`src/rtl/bcd_seg7_display.sv`:
```
// bcd_seg7_display: sequential binary-to-BCD converter driving 7-segment displays.
// Uses iterative double-dabble, one add-3/shift step per clock.
// The converted digits, overflow flag and segment patterns are registered.
// They update only on the final shift edge and hold until the next result.
// Optional feature: define BCD_SEG7_BLANK_ZERO_EN for leading-zero blanking.
// Segment bit order per digit is {g,f,e,d,c,b,a}.
module bcd_seg7_display #(
    parameter int WIDTH          = 16,
    parameter int DIGITS         = 5,
    parameter int SEG_ACTIVE_LOW = 0
) (
    input  logic                  clk,
    input  logic                  rst_n,
    input  logic                  load,
    input  logic [WIDTH-1:0]      value,
    output logic                  busy,
    output logic                  done,
    output logic                  overflow,
    output logic [4*DIGITS-1:0]   bcd,
    output logic [7*DIGITS-1:0]   seg
);

    localparam int BW = 4 * DIGITS;
    localparam int SW = 7 * DIGITS;
    localparam int CW = $clog2(WIDTH + 1);
    localparam logic [CW-1:0] LAST_COUNT = CW'(WIDTH - 1);
    localparam logic [SW-1:0] SEG_OFF = (SEG_ACTIVE_LOW != 0) ? {SW{1'b1}} : {SW{1'b0}};

    typedef enum logic {IDLE, SHIFT} state_t;

    state_t          state;
    state_t          state_next;
    logic [WIDTH-1:0] operand;
    logic [WIDTH-1:0] operand_shifted;
    logic [BW-1:0]   scratch;
    logic [BW-1:0]   adjusted;
    logic [BW-1:0]   scratch_shifted;
    logic            scratch_ovf;
    logic            ovf_next;
    logic [CW-1:0]   count;
    logic            last_shift;
    logic [SW-1:0]   seg_next;
    logic [3:0]      digit;
    logic [6:0]      pattern;
`ifdef BCD_SEG7_BLANK_ZERO_EN
    logic            higher_nz;
`endif

    // Active-high pattern for one BCD digit; impossible codes 10..15 show blank.
    function automatic logic [6:0] decode(input logic [3:0] d);
        case (d)
            4'd0:    decode = 7'h3F;
            4'd1:    decode = 7'h06;
            4'd2:    decode = 7'h5B;
            4'd3:    decode = 7'h4F;
            4'd4:    decode = 7'h66;
            4'd5:    decode = 7'h6D;
            4'd6:    decode = 7'h7D;
            4'd7:    decode = 7'h07;
            4'd8:    decode = 7'h7F;
            4'd9:    decode = 7'h6F;
            default: decode = 7'h00;
        endcase
    endfunction

    // State register; reset aborts any conversion in progress.
    always_ff @(posedge clk or negedge rst_n) begin
        if (!rst_n) state <= IDLE;
        else        state <= state_next;
    end

    // Next state: accept load only when idle, return after WIDTH shifts.
    always_comb begin
        state_next = state;
        case (state)
            IDLE:    if (load) state_next = SHIFT;
            SHIFT:   if (last_shift) state_next = IDLE;
            default: state_next = IDLE;
        endcase
    end

    // FSM outputs: busy during shifting, flag the edge that completes the result.
    always_comb begin
        busy       = (state == SHIFT);
        last_shift = (state == SHIFT) && (count == LAST_COUNT);
    end

    // One double-dabble step: add 3 to digits >= 5, then shift scratch:operand left.
    always_comb begin
        adjusted = scratch;
        for (int k = 0; k < DIGITS; k++) begin
            if (scratch[4*k +: 4] >= 4'd5) adjusted[4*k +: 4] = scratch[4*k +: 4] + 4'd3;
        end
        scratch_shifted = {adjusted[BW-2:0], operand[WIDTH-1]};
        operand_shifted = operand << 1;
        ovf_next        = scratch_ovf | adjusted[BW-1];
    end

    // Segment patterns for the result about to be registered (dashes on overflow).
    always_comb begin
        seg_next = '0;
        digit    = '0;
        pattern  = '0;
`ifdef BCD_SEG7_BLANK_ZERO_EN
        higher_nz = 1'b0;
`endif
        for (int k = DIGITS - 1; k >= 0; k--) begin
            digit   = scratch_shifted[4*k +: 4];
            pattern = decode(digit);
            if (ovf_next) pattern = 7'h40;
`ifdef BCD_SEG7_BLANK_ZERO_EN
            else if ((k != 0) && !higher_nz && (digit == 4'd0)) pattern = 7'h00;
            if (digit != 4'd0) higher_nz = 1'b1;
`endif
            seg_next[7*k +: 7] = (SEG_ACTIVE_LOW != 0) ? ~pattern : pattern;
        end
    end

    // Conversion datapath: latch operand on accept, step once per SHIFT cycle.
    always_ff @(posedge clk or negedge rst_n) begin
        if (!rst_n) begin
            operand     <= '0;
            scratch     <= '0;
            scratch_ovf <= 1'b0;
            count       <= '0;
        end else begin
            case (state)
                IDLE: begin
                    if (load) begin
                        operand     <= value;
                        scratch     <= '0;
                        scratch_ovf <= 1'b0;
                        count       <= '0;
                    end
                end
                SHIFT: begin
                    operand     <= operand_shifted;
                    scratch     <= scratch_shifted;
                    scratch_ovf <= ovf_next;
                    count       <= count + 1'b1;
                end
                default: ;
            endcase
        end
    end

    // Result registers: update only on the final shift edge, pulse done after it.
    always_ff @(posedge clk or negedge rst_n) begin
        if (!rst_n) begin
            done     <= 1'b0;
            overflow <= 1'b0;
            bcd      <= '0;
            seg      <= SEG_OFF;
        end else begin
            done <= last_shift;
            if (last_shift) begin
                bcd      <= scratch_shifted;
                overflow <= ovf_next;
                seg      <= seg_next;
            end
        end
    end

endmodule

```
`config.mk`:
```
export PLATFORM = asap7
export DESIGN_NAME = bcd_seg7_display
export DESIGN_NICKNAME = d
export VERILOG_FILES = /design/src/rtl/bcd_seg7_display.sv
export SDC_FILE = /design/constraint.sdc
export NUM_CORES = 1
export LEC_CHECK = 0
export BUFFER_PORTS_ARGS = -buffer_cell BUFx4_ASAP7_75t_R
export CAP_MARGIN = 20
export CORE_UTILIZATION = 28
export CORNER = TC
export CTS_BUF_LIST = BUFx16f_ASAP7_75t_R
export DETAILED_ROUTE_END_ITERATION = 7
export MAX_ROUTING_LAYER = M5
export SKIP_CTS_REPAIR_TIMING = 1
export SYNTH_ARGS = -nofsm -noshare
export SYNTH_HDL_FRONTEND = slang
export SYNTH_SLANG_ARGS = --single-unit
```
`constraint.sdc`:
```
# times in ps, capacitances in fF
create_clock -name clk -period 330 [get_ports clk]
set_input_delay 66 -clock clk [delete_from_list [all_inputs] [get_ports clk]]
set_output_delay 66 -clock clk [all_outputs]
set_load 10 [all_outputs]
```
`asap7_excerpts/config.mk`:
```
# From asap7/config.mk (excerpt)
# A value set with ?= is a default, which the design's own settings replace.
export DONT_USE_CELLS          = *x1p*_ASAP7* *xp*_ASAP7*
export DONT_USE_CELLS          += SDF* ICG*
export IO_PLACER_H             ?= M4
export IO_PLACER_V             ?= M5
export MIN_ROUTING_LAYER       ?= M2
export MIN_CLK_ROUTING_LAYER   ?= M4
export MAX_ROUTING_LAYER       ?= M7
```
`asap7_excerpts/tech.lef`:
```
# From asap7/lef/asap7_tech_1x_201209.lef (excerpt)
LAYER M2
  TYPE ROUTING ;
  DIRECTION HORIZONTAL ;
  WIDTH 0.018 ;
  PITCH 0.045 0.036 ;
END M2
LAYER M3
  TYPE ROUTING ;
  DIRECTION VERTICAL ;
  PITCH 0.036 ;
  WIDTH 0.018 ;
END M3
LAYER M4
  TYPE ROUTING ;
  DIRECTION HORIZONTAL ;
  PITCH 0.048 ;
  WIDTH 0.024 ;
END M4
LAYER M5
  TYPE ROUTING ;
  DIRECTION VERTICAL ;
  PITCH 0.048 ;
  WIDTH 0.024 ;
END M5
LAYER M6
  TYPE ROUTING ;
  DIRECTION HORIZONTAL ;
  PITCH 0.064 ;
  WIDTH 0.032 ;
END M6
LAYER M7
  TYPE ROUTING ;
  DIRECTION VERTICAL ;
  PITCH 0.064 ;
  WIDTH 0.032 ;
  TYPE ROUTING ;
  DIRECTION VERTICAL ;
END M7
# From asap7/lef/asap7sc7p5t_28_R_1x_220121a.lef (excerpt)
SITE asap7sc7p5t
  CLASS CORE ;
  SIZE 0.054 BY 0.270 ;
END asap7sc7p5t
```
`asap7_excerpts/setRC.tcl`:
```
# From asap7/setRC.tcl (excerpt)
# Resistance in kohm and capacitance in fF, per um of wire. Final timing uses extracted values instead.
set_layer_rc -layer M2 -resistance 4.62311E-02 -capacitance 1.84542E-01
set_layer_rc -layer M3 -resistance 3.63251E-02 -capacitance 1.53955E-01
set_layer_rc -layer M4 -resistance 2.03083E-02 -capacitance 1.89434E-01
set_layer_rc -layer M5 -resistance 1.93005E-02 -capacitance 1.71593E-01
set_layer_rc -layer M6 -resistance 1.18619E-02 -capacitance 1.76146E-01
set_layer_rc -layer M7 -resistance 1.25311E-02 -capacitance 1.47030E-01
set_wire_rc -signal -resistance 3.23151E-02 -capacitance 1.73323E-01
set_wire_rc -clock -resistance 5.13971E-02 -capacitance 1.44549E-01
```
`asap7_excerpts/cells.lib`:
```
/* Parts of the Liberty data used for synthesis and timing (excerpt, values as in the source).
   Cells: for some kinds of gate, the type with the most instances after synthesis of run 1. Some
   cells of the worst setup path after layout of run 1 are included. Delay tables are given for some
   arcs of that path, cut to the rows and columns near its slews and loads. Where several tables fit
   an arc's edges, the slowest sets its delay; tables that set no delay on this path are left out.
   All files have the units and conditions of the first. Other cells, attributes and tables are
   omitted. */
/* asap7/lib/NLDM/asap7sc7p5t_AO_RVT_TT_nldm_211120.lib.gz */
library (asap7sc7p5t_AO_RVT_TT_nldm_211120) {
  delay_model : table_lookup;
  capacitive_load_unit (1,ff);
  leakage_power_unit : "1pW";
  time_unit : "1ps";
  voltage_unit : "1V";
  nom_temperature : 25;
  nom_voltage : 0.7;
  operating_conditions (PVT_0P7V_25C) {
    process : 1;
    temperature : 25;
    voltage : 0.7;
  }
  cell (AO21x1_ASAP7_75t_R) {
    area : 0.08748;
    leakage_power () {
      value : 121.333;
    }
    pin (Y) {
      direction : output;
      function : "(A1 * A2) + (B)";
    }
    pin (A1) {
      direction : input;
      capacitance : 0.556025;
    }
    pin (A2) {
      direction : input;
      capacitance : 0.57002;
    }
    pin (B) {
      direction : input;
      capacitance : 0.570737;
    }
  }
}
/* asap7/lib/NLDM/asap7sc7p5t_INVBUF_RVT_TT_nldm_220122.lib.gz */
library (asap7sc7p5t_INVBUF_RVT_TT_nldm_211120) {
  lu_table_template (delay_template_7x7_x1) {
    variable_1 : input_net_transition;
    variable_2 : total_output_net_capacitance;
  }
  cell (BUFx6f_ASAP7_75t_R) {
    area : 0.1458;
    pin (Y) {
      direction : output;
      function : "A";
      timing () {
        related_pin : "A";
        timing_sense : positive_unate;
        timing_type : combinational;
        cell_fall (delay_template_7x7_x1) {
          index_1 ("20, 40, 80");
          index_2 ("46.08, 92.16");
          values ( \
            "46.7578, 72.028", \
            "53.0502, 78.4474", \
            "61.9839, 87.2891" \
          );
        }
      }
    }
    pin (A) {
      direction : input;
      capacitance : 1.20287;
    }
  }
  cell (INVx1_ASAP7_75t_R) {
    area : 0.04374;
    leakage_power () {
      value : 51.1588;
    }
    pin (Y) {
      direction : output;
      function : "!A";
    }
    pin (A) {
      direction : input;
      capacitance : 0.619928;
    }
  }
}
/* asap7/lib/NLDM/asap7sc7p5t_OA_RVT_TT_nldm_211120.lib.gz */
library (asap7sc7p5t_OA_RVT_TT_nldm_211120) {
  lu_table_template (delay_template_7x7_x1) {
    variable_1 : input_net_transition;
    variable_2 : total_output_net_capacitance;
  }
  cell (OA22x2_ASAP7_75t_R) {
    area : 0.1458;
    pin (Y) {
      direction : output;
      function : "(A1 * B1) + (A1 * B2) + (A2 * B1) + (A2 * B2)";
      timing () {
        related_pin : "B2";
        timing_sense : positive_unate;
        timing_type : combinational;
        when : "(A1 * !A2 * !B1)";
        cell_fall (delay_template_7x7_x1) {
          index_1 ("5, 10, 20, 40");
          index_2 ("1.44, 2.88");
          values ( \
            "26.0061, 29.6934", \
            "27.5207, 31.2037", \
            "30.7048, 34.3799", \
            "37.0852, 40.7618" \
          );
        }
      }
    }
    pin (A1) {
      direction : input;
      capacitance : 0.547235;
    }
    pin (A2) {
      direction : input;
      capacitance : 0.585863;
    }
    pin (B1) {
      direction : input;
      capacitance : 0.500152;
    }
    pin (B2) {
      direction : input;
      capacitance : 0.554659;
    }
  }
}
/* asap7/lib/NLDM/asap7sc7p5t_SEQ_RVT_TT_nldm_220123.lib */
library (asap7sc7p5t_SEQ_RVT_TT_nldm_220123) {
  lu_table_template (delay_template_7x7) {
    variable_1 : input_net_transition;
    variable_2 : total_output_net_capacitance;
  }
  cell (DFFASRHQNx1_ASAP7_75t_R) {
    area : 0.37908;
    leakage_power () {
      value : 288.555;
    }
    pin (QN) {
      direction : output;
      function : "IQN";
      timing () {
        related_pin : "CLK";
        timing_sense : non_unate;
        timing_type : rising_edge;
        cell_fall (delay_template_7x7) {
          index_1 ("10, 20");
          index_2 ("0.72, 1.44, 2.88");
          values ( \
            "54.0278, 59.8579, 68.9454", \
            "57.3852, 63.2169, 72.3062" \
          );
        }
      }
    }
    pin (CLK) {
      direction : input;
      capacitance : 0.462899;
    }
    pin (D) {
      direction : input;
      capacitance : 0.561679;
    }
    pin (RESETN) {
      direction : input;
      capacitance : 0.73979;
    }
    pin (SETN) {
      direction : input;
      capacitance : 1.07945;
    }
    ff (IQN,IQNN) {
      clear : "!SETN";
      clocked_on : "CLK";
      next_state : "!D";
      preset : "!RESETN";
    }
  }
}
/* asap7/lib/NLDM/asap7sc7p5t_SIMPLE_RVT_TT_nldm_211120.lib.gz */
library (asap7sc7p5t_SIMPLE_RVT_TT_nldm_211120) {
  lu_table_template (delay_template_7x7_x1) {
    variable_1 : input_net_transition;
    variable_2 : total_output_net_capacitance;
  }
  cell (AND2x2_ASAP7_75t_R) {
    area : 0.08748;
    pin (Y) {
      direction : output;
      function : "(A * B)";
      timing () {
        related_pin : "B";
        timing_sense : positive_unate;
        timing_type : combinational;
        cell_fall (delay_template_7x7_x1) {
          index_1 ("20, 40, 80");
          index_2 ("1.44, 2.88");
          values ( \
            "24.3725, 27.4639", \
            "30.8326, 34.0313", \
            "39.9316, 43.3393" \
          );
        }
      }
    }
    pin (A) {
      direction : input;
      capacitance : 0.483326;
    }
    pin (B) {
      direction : input;
      capacitance : 0.526322;
    }
  }
  cell (NAND2x1_ASAP7_75t_R) {
    area : 0.08748;
    leakage_power () {
      value : 91.2355;
    }
    pin (Y) {
      direction : output;
      function : "(!A) + (!B)";
    }
    pin (A) {
      direction : input;
      capacitance : 0.990183;
    }
    pin (B) {
      direction : input;
      capacitance : 0.990331;
    }
  }
  cell (OR3x1_ASAP7_75t_R) {
    area : 0.08748;
    pin (Y) {
      direction : output;
      function : "(A) + (B) + (C)";
      timing () {
        related_pin : "C";
        timing_sense : positive_unate;
        timing_type : combinational;
        cell_fall (delay_template_7x7_x1) {
          index_1 ("10, 20");
          index_2 ("0.72, 1.44, 2.88");
          values ( \
            "29.074, 32.6708, 38.621", \
            "31.1625, 34.7543, 40.6799" \
          );
        }
      }
    }
    pin (A) {
      direction : input;
      capacitance : 0.591509;
    }
    pin (B) {
      direction : input;
      capacitance : 0.553062;
    }
    pin (C) {
      direction : input;
      capacitance : 0.553348;
    }
  }
  cell (OR4x1_ASAP7_75t_R) {
    area : 0.10206;
    pin (Y) {
      direction : output;
      function : "(A) + (B) + (C) + (D)";
      timing () {
        related_pin : "B";
        timing_sense : positive_unate;
        timing_type : combinational;
        cell_fall (delay_template_7x7_x1) {
          index_1 ("20, 40");
          index_2 ("0.72, 1.44");
          values ( \
            "37.5363, 41.6042", \
            "42.1769, 46.2311" \
          );
        }
      }
    }
    pin (A) {
      direction : input;
      capacitance : 0.596175;
    }
    pin (B) {
      direction : input;
      capacitance : 0.551855;
    }
    pin (C) {
      direction : input;
      capacitance : 0.547777;
    }
    pin (D) {
      direction : input;
      capacitance : 0.567232;
    }
  }
}
```
# == Word level (Yosys, flattened, before mapping) ==
# Memory sizes are Yosys's and may differ from the RTL's.
# Index checks and enable logic that the tools add are counted.
# totals
ff_bits,100
out_inout_bits,58
word_cells,51
n_memories,5
rom_bits,560
inputBits,19
ram_bits,0
latchBits,0
# memory_table
memory,depth,word_bits,read_ports,rd_clocked_by_memory_dff,wr,line_no,text
(no name shown),16,7,1,0,0,51,case (d)
(no name shown),16,7,1,0,0,51,
(no name shown),16,7,1,0,0,51,
(no name shown),16,7,1,0,0,51,
(no name shown),16,7,1,0,0,51,
# op_classes
n_reduce_logical,1
n_eq_ne,2
bitwise_logic,2
n_mux,21
shifts,0
add_sub_neg,6
div,0
n_lt_le_gt_ge,5
multipliers,0
# ops
operator,count
20-bit one-hot mux with 2 select lines,1
7-bit two-way mux,5
16-bit one-hot mux with 2 select lines,1
4-bit by 2-bit adder with 4-bit output (second input constant),5
4-bit by 3-bit >= comparator with 1-bit output (second input constant),5
20-bit two-way mux,1
4-bit two-way mux,5
16-bit two-way mux,1
5-bit one-hot mux with 2 select lines,1
5-bit by 1-bit adder with 5-bit output (second input constant),1
5-bit by 4-bit equality test with 1-bit output (second input constant),1
5-bit two-way mux,1
1-bit one-hot mux with 2 select lines,2
1-bit two-way mux,3
2-bit inequality test (second input constant),1
1-bit logical AND,1
1-bit NOT,1
1-bit OR,1

# == Logic depth before layout (Yosys ltp) ==
# Gate-level depths: netlist of run 1.
# logic_depth
depth_word,4
depth_mapped,7
depth_no_buf,6

# == Worst setup path before layout of run 1 ==
# Ideal clock, no wire load.
# synth_path
path_type,reg2reg
startpoint,register count[0]
endpoint,register seg[15]
path_stages_with_launch,8
synth_period_minus_slack_ps,282.9
arrival_ps,255.3
setup_time_ps,27.6
path_buffers,1
t_required_ps,302.4
setup_slack_ps,47.1
cell_sequence,DFFASRHQNx1 -> OR4x1 -> OR3x2 -> INVx4 -> OA211x2 -> BUFx6f -> NAND2x1 -> OAI22x1
# synth_between
elab_chain_cells,2
# synth_lines
item,line_no,text
start: declaration,40,logic [CW-1:0] count;
start signal: assignment,140,count <= count + 1'b1;
5-bit by 4-bit equality test with 1-bit output,85,last_shift = (state == SHIFT) && (count == LAST_COUNT);
1-bit logical AND,85,
end signal: assignment,159,seg <= seg_next;
end: declaration,20,output logic [7*DIGITS-1:0] seg
# Every way passes these cells.
# A chain may end at the register's enable or synchronous reset.

# == Worst setup path after layout of run 1 ==
# layout_path
startpoint,register count[1]
endpoint,register seg[14]
# The elaborated chain is that of the path after synthesis.

# == Use of the excerpt's cells after synthesis of run 1 ==
# synth_cells_by_type
cell,count,area_um2
DFFASRHQNx1,100,37.908
INVx1,79,3.455
AO21x1,58,5.074
NAND2x1,51,4.461
OR3x1,25,2.187
AND2x2,24,2.100
OA22x2,8,1.166
BUFx6f,3,0.437
OR4x1,3,0.306
other types (31),275,29.918
all cells,626,87.013

# == Cell delays on the worst setup path of the routed design of run 1 ==
# With extracted wires. A load is pins plus wire; the timer also models wire resistance, so a delay can differ from the table's value at that load.
# layout_launch
path_type,reg2reg
launch_clock_arrival_ps,49.1
# layout_path_arcs
cell,pins,edges,wire_delay_in_ps,input_slew_ps,load_fF,cell_delay_ps
DFFASRHQNx1,CLK to QN,rise to fall,0.0,12.9,2.83,69.5
OR4x1,B to Y,fall to fall,0.2,38.1,0.69,41.5
OR3x2,C to Y,fall to fall,0.1,13.8,3.64,42.7
BUFx6f,A to Y,fall to fall,0.2,22.7,48.13,43.6
AND2x2,B to Y,fall to fall,9.5,72.5,1.36,38.0
OR3x1,C to Y,fall to fall,0.1,11.9,0.63,29.0
OA22x2,B2 to Y,fall to fall,0.0,11.9,0.65,26.1
# layout_path_end
arrival_ps,349.6
t_required_ps,370.8
setup_slack_ps,21.2

==> results of run 1 <==
[cell usage after synthesis]
cell	count	area share, %
OA22x2	8	1.3
INVx4	1	0.10
AOI221x1	1	0.23
AO32x1	4	0.54
AO32x2	7	1.1
OR3x1	25	2.5
AO21x2	2	0.23
DFFASRHQNx1	100	44
BUFx6f	3	0.50
AO221x2	1	0.18
AO21x1	58	5.8
OR5x1	1	0.13
AOI211x1	1	0.20
XOR2x2	4	0.74
OR3x2	1	0.12
OA211x2	28	3.8
TIEHIx1	1	0.050
OR4x1	3	0.35
AO211x2	1	0.27
NOR2x1	11	1.1
AOI22x1	4	0.67
NAND3x1	5	0.92
OA21x2	30	3.5
AO22x1	1	0.15
AND5x1	1	0.13
OAI21x1	20	2.7
XNOR2x2	17	3.1
AO22x2	1	0.17
AND4x1	2	0.23
OAI22x1	8	1.3
AO221x1	2	0.34
AND3x1	43	4.3
BUFx2	36	3.0
NAND2x1	51	5.1
BUFx3	3	0.30
OA31x2	1	0.25
AOI21x1	23	3.1
AND2x2	24	2.4
OR2x2	14	1.4
INVx1	79	4.0
[layout make-up]
| class | instances | area, um^2 |
|---|---|---|
| clock buffers | 9 | 2.89 |
| clock inverters | 7 | 0.539 |
| fillers | 1440 | 198 |
| inverters | 80 | 3.56 |
| multi-input cells | 403 | 42.2 |
| flip-flops and latches | 100 | 37.9 |
| well taps | 128 | 3.73 |
| tie cells | 100 | 4.37 |
| repair buffers | 96 | 9.80 |
[state kept, by name, summed over array words and instances, names as in the netlist]
signal,cells
scratch_ovf,1
bcd,20
busy,1
scratch,20
operand,16
overflow,1
seg,35
count,5
done,1
[path summary, 6_finish.rpt]
| check | to | slack, ps | start |
|---|---|---|---|
| min reg2reg | operand[3] | 54 | operand[2] |
| max reg2reg | seg[14] | 21 | count[1] |
| max | seg[14] | 21 | count[1] |
| min | operand[0] | 17 | rst_n |
| min in group clk | operand[3] | 54 | operand[2] |
| max in group asynchronous | seg[14] | 202 | rst_n |
[report_power, final]
| group | internal (mW) | switching (mW) | total [mW] |
|---|---|---|---|
| logic | 0.679 | 0.911 | 1.59 |
| clock network | 0.196 | 0.147 | 0.343 |
| registers | 0.540 | 0.121 | 0.661 |
| total | 1.42 | 1.18 | 2.59 |
[worst max-delay path: stages (launching register included)]
cell	delay [ps]
DFFASRHQNx1	69
OR4x1	42
OR3x2	43
BUFx6f	44
AND2x2	38
OR3x1	29
OA22x2	26
[cells by family (layout without fill, tap and decap cells)]
logic type      Yosys count  count (layout)  synth area share [%]
xor+xnor                 21              21                  3.87
buf+inv                 122             192                  7.89
compound gates          201             201                  25.8
other cells               1             100                0.0503
flops                   100             100                  43.6
simple gates            181             181                  18.8
[metrics by stage]
stage               area, um^2  hold slack [ps]  std cells  worst slack, ps  power [mW]
finish                     105             17.0        923             21.2        2.59
global route               105             17.8        923             14.5        2.69
CTS                        105             18.4        923             24.7        2.61
detailed placement         102             56.0        907             29.1        2.26
global placement           102             56.5        907             28.9        2.26
floorplan                 91.3             44.8        725             47.1        1.99
[routing by layer]
layer,vias up,part of all wire (%),GRT usage [%]
M1,2360,-,-
M7,-,0,-
M6,0,0,-
M2,3450,42,13.5
M3,316,48,11.0
M5,0,1.6,0.974
M4,36,8.2,1.86
==> results.yml, run 1 <==
final_layout:
  syn_to_final_growth_pct: 20.7
  fin_util_pct: 34.6
  drive_gt1_share_pct: 31.8
  layout_common_cells: "DFFASRHQNx1, TIEHIx1, INVx1, BUFx4, AO21x1"
  nets: 809
  diodes: 0
drt:
  wl_m2_um: 740
  wl_m3_um: 856
  first_pass_iters: 4
  finalWirelength_mm: 1.77
  num_vias: 6162
  postRouteAntennaNets: 0
  remaining_drc_errors: 0
  drtIter0Drc: 264
  routedWlPerCell_um: 1.92
  vias_per_cell: 6.68
  routed-wl-m4_um: 146
die:
  die_area_um2: 385
  io_pins: 77
  initial_core_util_pct: 28.7
  fp-row-count: 64
  die_h_um: 19.6
  die_x_um: 19.6
  fp.coreArea_um2: 303
cts:
  cts_tree: "done"
  cts_made_buffers: 9
  htree_levels: 3
  clockBufferDepth: 2
  path_clk_slew_ps: 14
  clockRootBuffer: "BUFx16f"
  clock_sinks: 100
  insertion_delay_ps: 49
timing:
  setup_viol_count_final: 0
  finalClockSkew_ps: 4.20
  hold_violations: 0
  tightest_slew_ps: 180
  post-route-period-util_pct: 93.6
  relSlewSlack_pct: 43.8
  maxSlewViolCount: 0
  fmax_mhz: 3240
  rsz0062_at_grt: "no"
  finalCriticalPeriod_ps: 309
  tns_ps: 0
hold_path:
  hp-class: "in2async"
grt:
  grt_overflow: 0
  grt_pass1_wl_mm: 2.80
  grt_use_total_pct: 7.28
  grt_max_degree: 68
  grt_pass1_vias: 5480
setup_path:
  cp-start-kind: "flip-flop"
  cp_max_fo: 59
  cp-end-kind: "flip-flop"
  crit_type: "reg2reg"
  reg2reg_depth: 6
  arrival_ps: 350
  required_ps: 371
synth:
  netlist_area_um2: 87.0
  avgSynthCellArea_um2: 0.139
  synthDistinctLibCells: 40
  ys_seq_elements: 100
  synth.yosys.seq_area_share_pct: 43.6
  ys.warnings.count: 1
  postSynthCellCount: 626
power:
  ir_drop_uv: 6150
  power_leakage_nw: 79.7
  powerDensity_nw_per_um2: 24700
status:
  status: "completed"
place:
  gp_congestion: 0.578
  dp_hpwl_mm: 1.25
  port_buffers: 76
flow_run:
  maxCapViolCount: 0
Power figures use the tool's default switching activity.
==> run 2: changes to the inputs <==
Clock period 330 ps to 340 ps, I/O delays scaled along.
==> results.yml, run 2 (synthesis results as in run 1) <==
setup_path:
  r2r-end: "seg[14]"
  reg2reg_depth: 6
  r2r_setup_slack_ps: 31
  cp_max_fo: 59
  cp-start-kind: "flip-flop"
  arrival_ps: 349
  r2r_start: "count[2]"
  cp-end-kind: "flip-flop"
  path_cells: "OR4x1 > OR3x2 > BUFx6f > AND2x2 > OR3x1 > OA22x2"
  required_ps: 381
  critical-path-slowest-cell: "DFFASRHQNx1"
  max_stage_delay_ps: 70
  crit_type: "reg2reg"
timing:
  tns_ps: 0
  fin_ws_ps: 31.3
  finalClockSkew_ps: 3.74
  hold_violations: 0
  tightest_slew_ps: 158
  rsz0062_at_grt: "no"
  maxSlewViolCount: 0
  relSlewSlack_pct: 50.5
  post-route-period-util_pct: 90.8
  setup_viol_count_final: 0
  finalCriticalPeriod_ps: 309
  fmax_mhz: 3240
  hold_ws_ps: 31.9
hold_path:
  hp-class: "in2async"
final_layout:
  fin_util_pct: 34.4
  layout_top_registers: "seg: 35 flops, bcd: 20 flops, scratch: 20 flops"
  seq_area_um2: 37.9
  fillers: 1475
  diodes: 0
  top_register: "seg"
  fin_cells: 917
  drive_gt1_share_pct: 31.2
  layout_common_cells: "DFFASRHQNx1, TIEHIx1, INVx1, BUFx4, AO21x1"
  nets: 804
  multi_input_area_um2: 42.2
  syn_to_final_growth_pct: 20.0
  design_area_um2: 104
  largest_reg_flops: 35
place:
  port_buffers: 76
  dp_hpwl_mm: 1.25
  dp.cells: 902
  place_area_um2: 101
  gp_congestion: 0.573
  dpl_worst_slack_ps: 36.5
cts:
  clock_sinks: 100
  path_clk_slew_ps: 12
  clockRootBuffer: "BUFx16f"
  insertion_delay_ps: 49
  cts_made_buffers: 9
  clockBufferDepth: 2
  htree_levels: 3
  cts_tree: "done"
drt:
  num_vias: 6084
  wl_m3_um: 840
  postRouteAntennaNets: 0
  drtIter0Drc: 205
  first_pass_iters: 4
  wl_m2_um: 761
  remaining_drc_errors: 0
  routedWlPerCell_um: 1.92
  vias_per_cell: 6.63
  routed-wl-m4_um: 129
  maxUsedRoutingLayer: "M5"
  finalWirelength_mm: 1.76
die:
  fp-row-count: 64
  io_pins: 77
  die_area_um2: 385
  die_x_um: 19.6
  die_h_um: 19.6
  initial_core_util_pct: 28.7
  fp.coreArea_um2: 303
power:
  powerDensity_nw_per_um2: 23900
  power_leakage_nw: 79.0
  finalPower_mw: 2.50
  ir_drop_uv: 5610
grt:
  grt_pass1_wl_mm: 2.83
  grt_pass1_vias: 5575
  grt_use_total_pct: 7.33
  grt_overflow: 0
  grt_max_degree: 60
flow_run:
  maxCapViolCount: 0
status:
  status: "completed"
[run 2: changes by cell type in the layout (fill, tap and decap cells not counted), sizes merged]
cell	before	now
BUF	105	100
INV	87	86
[run 2: routing by layer]
| layer | track usage, % | up-vias |
|---|---|---|
| M2 | 13.8 | 3450 |
| M3 | 10.9 | 248 |
| M7 | - | - |
| M1 | - | 2349 |
| M6 | - | 0 |
| M5 | 0.974 | 0 |
| M4 | 1.79 | 37 |
[run 2: area by class of cell]
class	instances	area share (%)
inverter	80	3.41
tap	128	3.57
clock inverter	6	0.391
timing repair buffer	91	8.96
sequential	100	36.3
clock buffer	9	2.76
multi-input combinational	403	40.4
tie	100	4.19
[run 2: where the power goes]
| part | switching (mW) | total (mW) | internal [mW] | leakage, nW |
|---|---|---|---|---|
| Combinational | 0.868 | 1.52 | 0.650 | 57.7 |
| Clock | 0.136 | 0.323 | 0.187 | 5.01 |
| Sequential | 0.131 | 0.655 | 0.524 | 16.3 |
[run 2: critical path: cells and delay by family, from the launching register on]
kind / cells / cell delay (ps)
buffers and inverters: 1 / 43
AOI/OAI and AO/OA: 1 / 26
and+or+nand+nor: 4 / 152
DFF: 1 / 70
[run 2: worst max path at each step]
stage	start	to	slack, ps	cells past startpoint
detailed placement	count[2]	seg[14]	36	6
global route	count[2]	seg[21]	25	6
CTS	count[2]	seg[14]	35	6
global placement	count[2]	seg[14]	38	6
finish	count[2]	seg[14]	31	6
floorplan	count[0]	seg[15]	57	7
==> run 3: changes to the inputs <==
Settings changed: CTS_BUF_LIST BUFx16f_ASAP7_75t_R to BUFx4_ASAP7_75t_R BUFx8_ASAP7_75t_R.
==> results.yml, run 3 (synthesis results as in run 1) <==
timing:
  tightest_slew_ps: 159
  tns_ps: 0
  finalClockSkew_ps: 5.23
  rsz0062_at_grt: "no"
  hold_ws_ps: 8.29
  maxSlewViolCount: 0
  relSlewSlack_pct: 50.4
  fin_ws_ps: 20.5
  fmax_mhz: 3130
  hold_violations: 0
  finalCriticalPeriod_ps: 320
  setup_viol_count_final: 0
  post-route-period-util_pct: 94.0
final_layout:
  largest_reg_flops: 35
  layout_common_cells: "DFFASRHQNx1, TIEHIx1, BUFx4, INVx1, AO21x1"
  layout_top_registers: "seg: 35 flops, bcd: 20 flops, scratch: 20 flops"
  nets: 804
  fillers: 1476
  top_register: "seg"
  syn_to_final_growth_pct: 17.9
  drive_gt1_share_pct: 31.3
  fin_cells: 917
  fin_util_pct: 33.8
  design_area_um2: 103
  diodes: 0
setup_path:
  crit_type: "reg2out"
  path_cells: "BUFx6f > INVx2 > BUFx4"
  arrival_ps: 252
  max_stage_delay_ps: 68
  critical-path-slowest-cell: "DFFASRHQNx1"
  crit_buf_inv: 3
  critPathTopFamily: "buffers and inverters"
  cp_max_fo: 44
  required_ps: 272
  cp-start-kind: "flip-flop"
  cp-end-kind: "primary output"
drt:
  vias_per_cell: 6.65
  wl_m2_um: 767
  postRouteAntennaNets: 0
  routedWlPerCell_um: 1.92
  finalWirelength_mm: 1.76
  wl_m3_um: 842
  routed-wl-m4_um: 121
  num_vias: 6098
  first_pass_iters: 3
  drtIter0Drc: 189
  remaining_drc_errors: 0
die:
  initial_core_util_pct: 28.7
  fp-row-count: 64
  die_x_um: 19.6
  fp.coreArea_um2: 303
  io_pins: 77
  die_h_um: 19.6
  die_area_um2: 385
cts:
  clockRootBuffer: "BUFx4"
  clockBufferDepth: 2
  cts_made_buffers: 9
  clock_sinks: 100
  htree_levels: 3
  cts_tree: "done"
  insertion_delay_ps: 68
  path_clk_slew_ps: 29
place:
  gp_congestion: 0.573
  dp_hpwl_mm: 1.25
  dp.cells: 902
  dpl_worst_slack_ps: 36.5
  port_buffers: 76
  place_area_um2: 101
hold_path:
  hp-class: "in2async"
flow_run:
  maxCapViolCount: 0
power:
  internal_power_mw: 1.24
  power.share.clock_pct: 7.8
  seqPwrFrac_pct: 27.7
  finalPower_mw: 2.35
  combPwrFrac_pct: 64.6
  ir_drop_uv: 4170
  p_sw_mw: 1.11
  power_leakage_nw: 75.7
  swShare_pct: 47.4
  powerDensity_nw_per_um2: 22900
grt:
  grt_pass1_wl_mm: 2.83
  grt_overflow: 0
  grt_pass1_vias: 5559
  grt_use_total_pct: 7.37
  grt_max_degree: 60
status:
  status: "completed"
run 3: cell types whose count changed in the layout (fill, tap and decap cells not counted), sizes merged:
cell  change
BUF       +2
INV       -2
run 3: layout make-up:
cell class / count / area, um^2 / area share (%)
multi-input cells: 403 / 42.2 / 41.1
clock inverters: 4 / 0.306 / 0.298
well taps: 128 / 3.73 / 3.64
clock buffers: 11 / 1.20 / 1.16
repair buffers: 91 / 9.36 / 9.12
flip-flops and latches: 100 / 37.9 / 36.9
tie cells: 100 / 4.37 / 4.26
inverters: 80 / 3.56 / 3.47
run 3: per-layer routing:
layer,part of all wire (%),GRT usage (%),vias up
M4,6.9,1.94,35
M1,-,-,2349
M6,0,-,0
M5,1.8,1.10,0
M3,48,10.8,227
M7,0,-,-
M2,44,13.8,3487
run 3: path summary, 6_finish.rpt:
check	slack (ps)	from	endpoint	cells after the start
min in group clk	36	value[0]	operand[0]	2
max in group asynchronous	238	rst_n	bcd[11]	2
setup reg to reg	32	count[2]	seg[14]	6
setup / recovery	20	busy	busy	3
hold / removal	8	rst_n	operand[0]	1
hold reg to reg	52	operand[4]	operand[5]	1
run 3: power groups by stage:
| stage | registers, mW | clock network, mW | logic (mW) |
|---|---|---|---|
| finish | 0.650 | 0.183 | 1.52 |
| global route | 0.663 | 0.198 | 1.58 |
| CTS | 0.651 | 0.187 | 1.53 |
| detailed placement | 0.662 | 0 | 1.52 |
| global placement | 0.662 | 0 | 1.52 |
| floorplan | 0.603 | 0 | 1.33 |
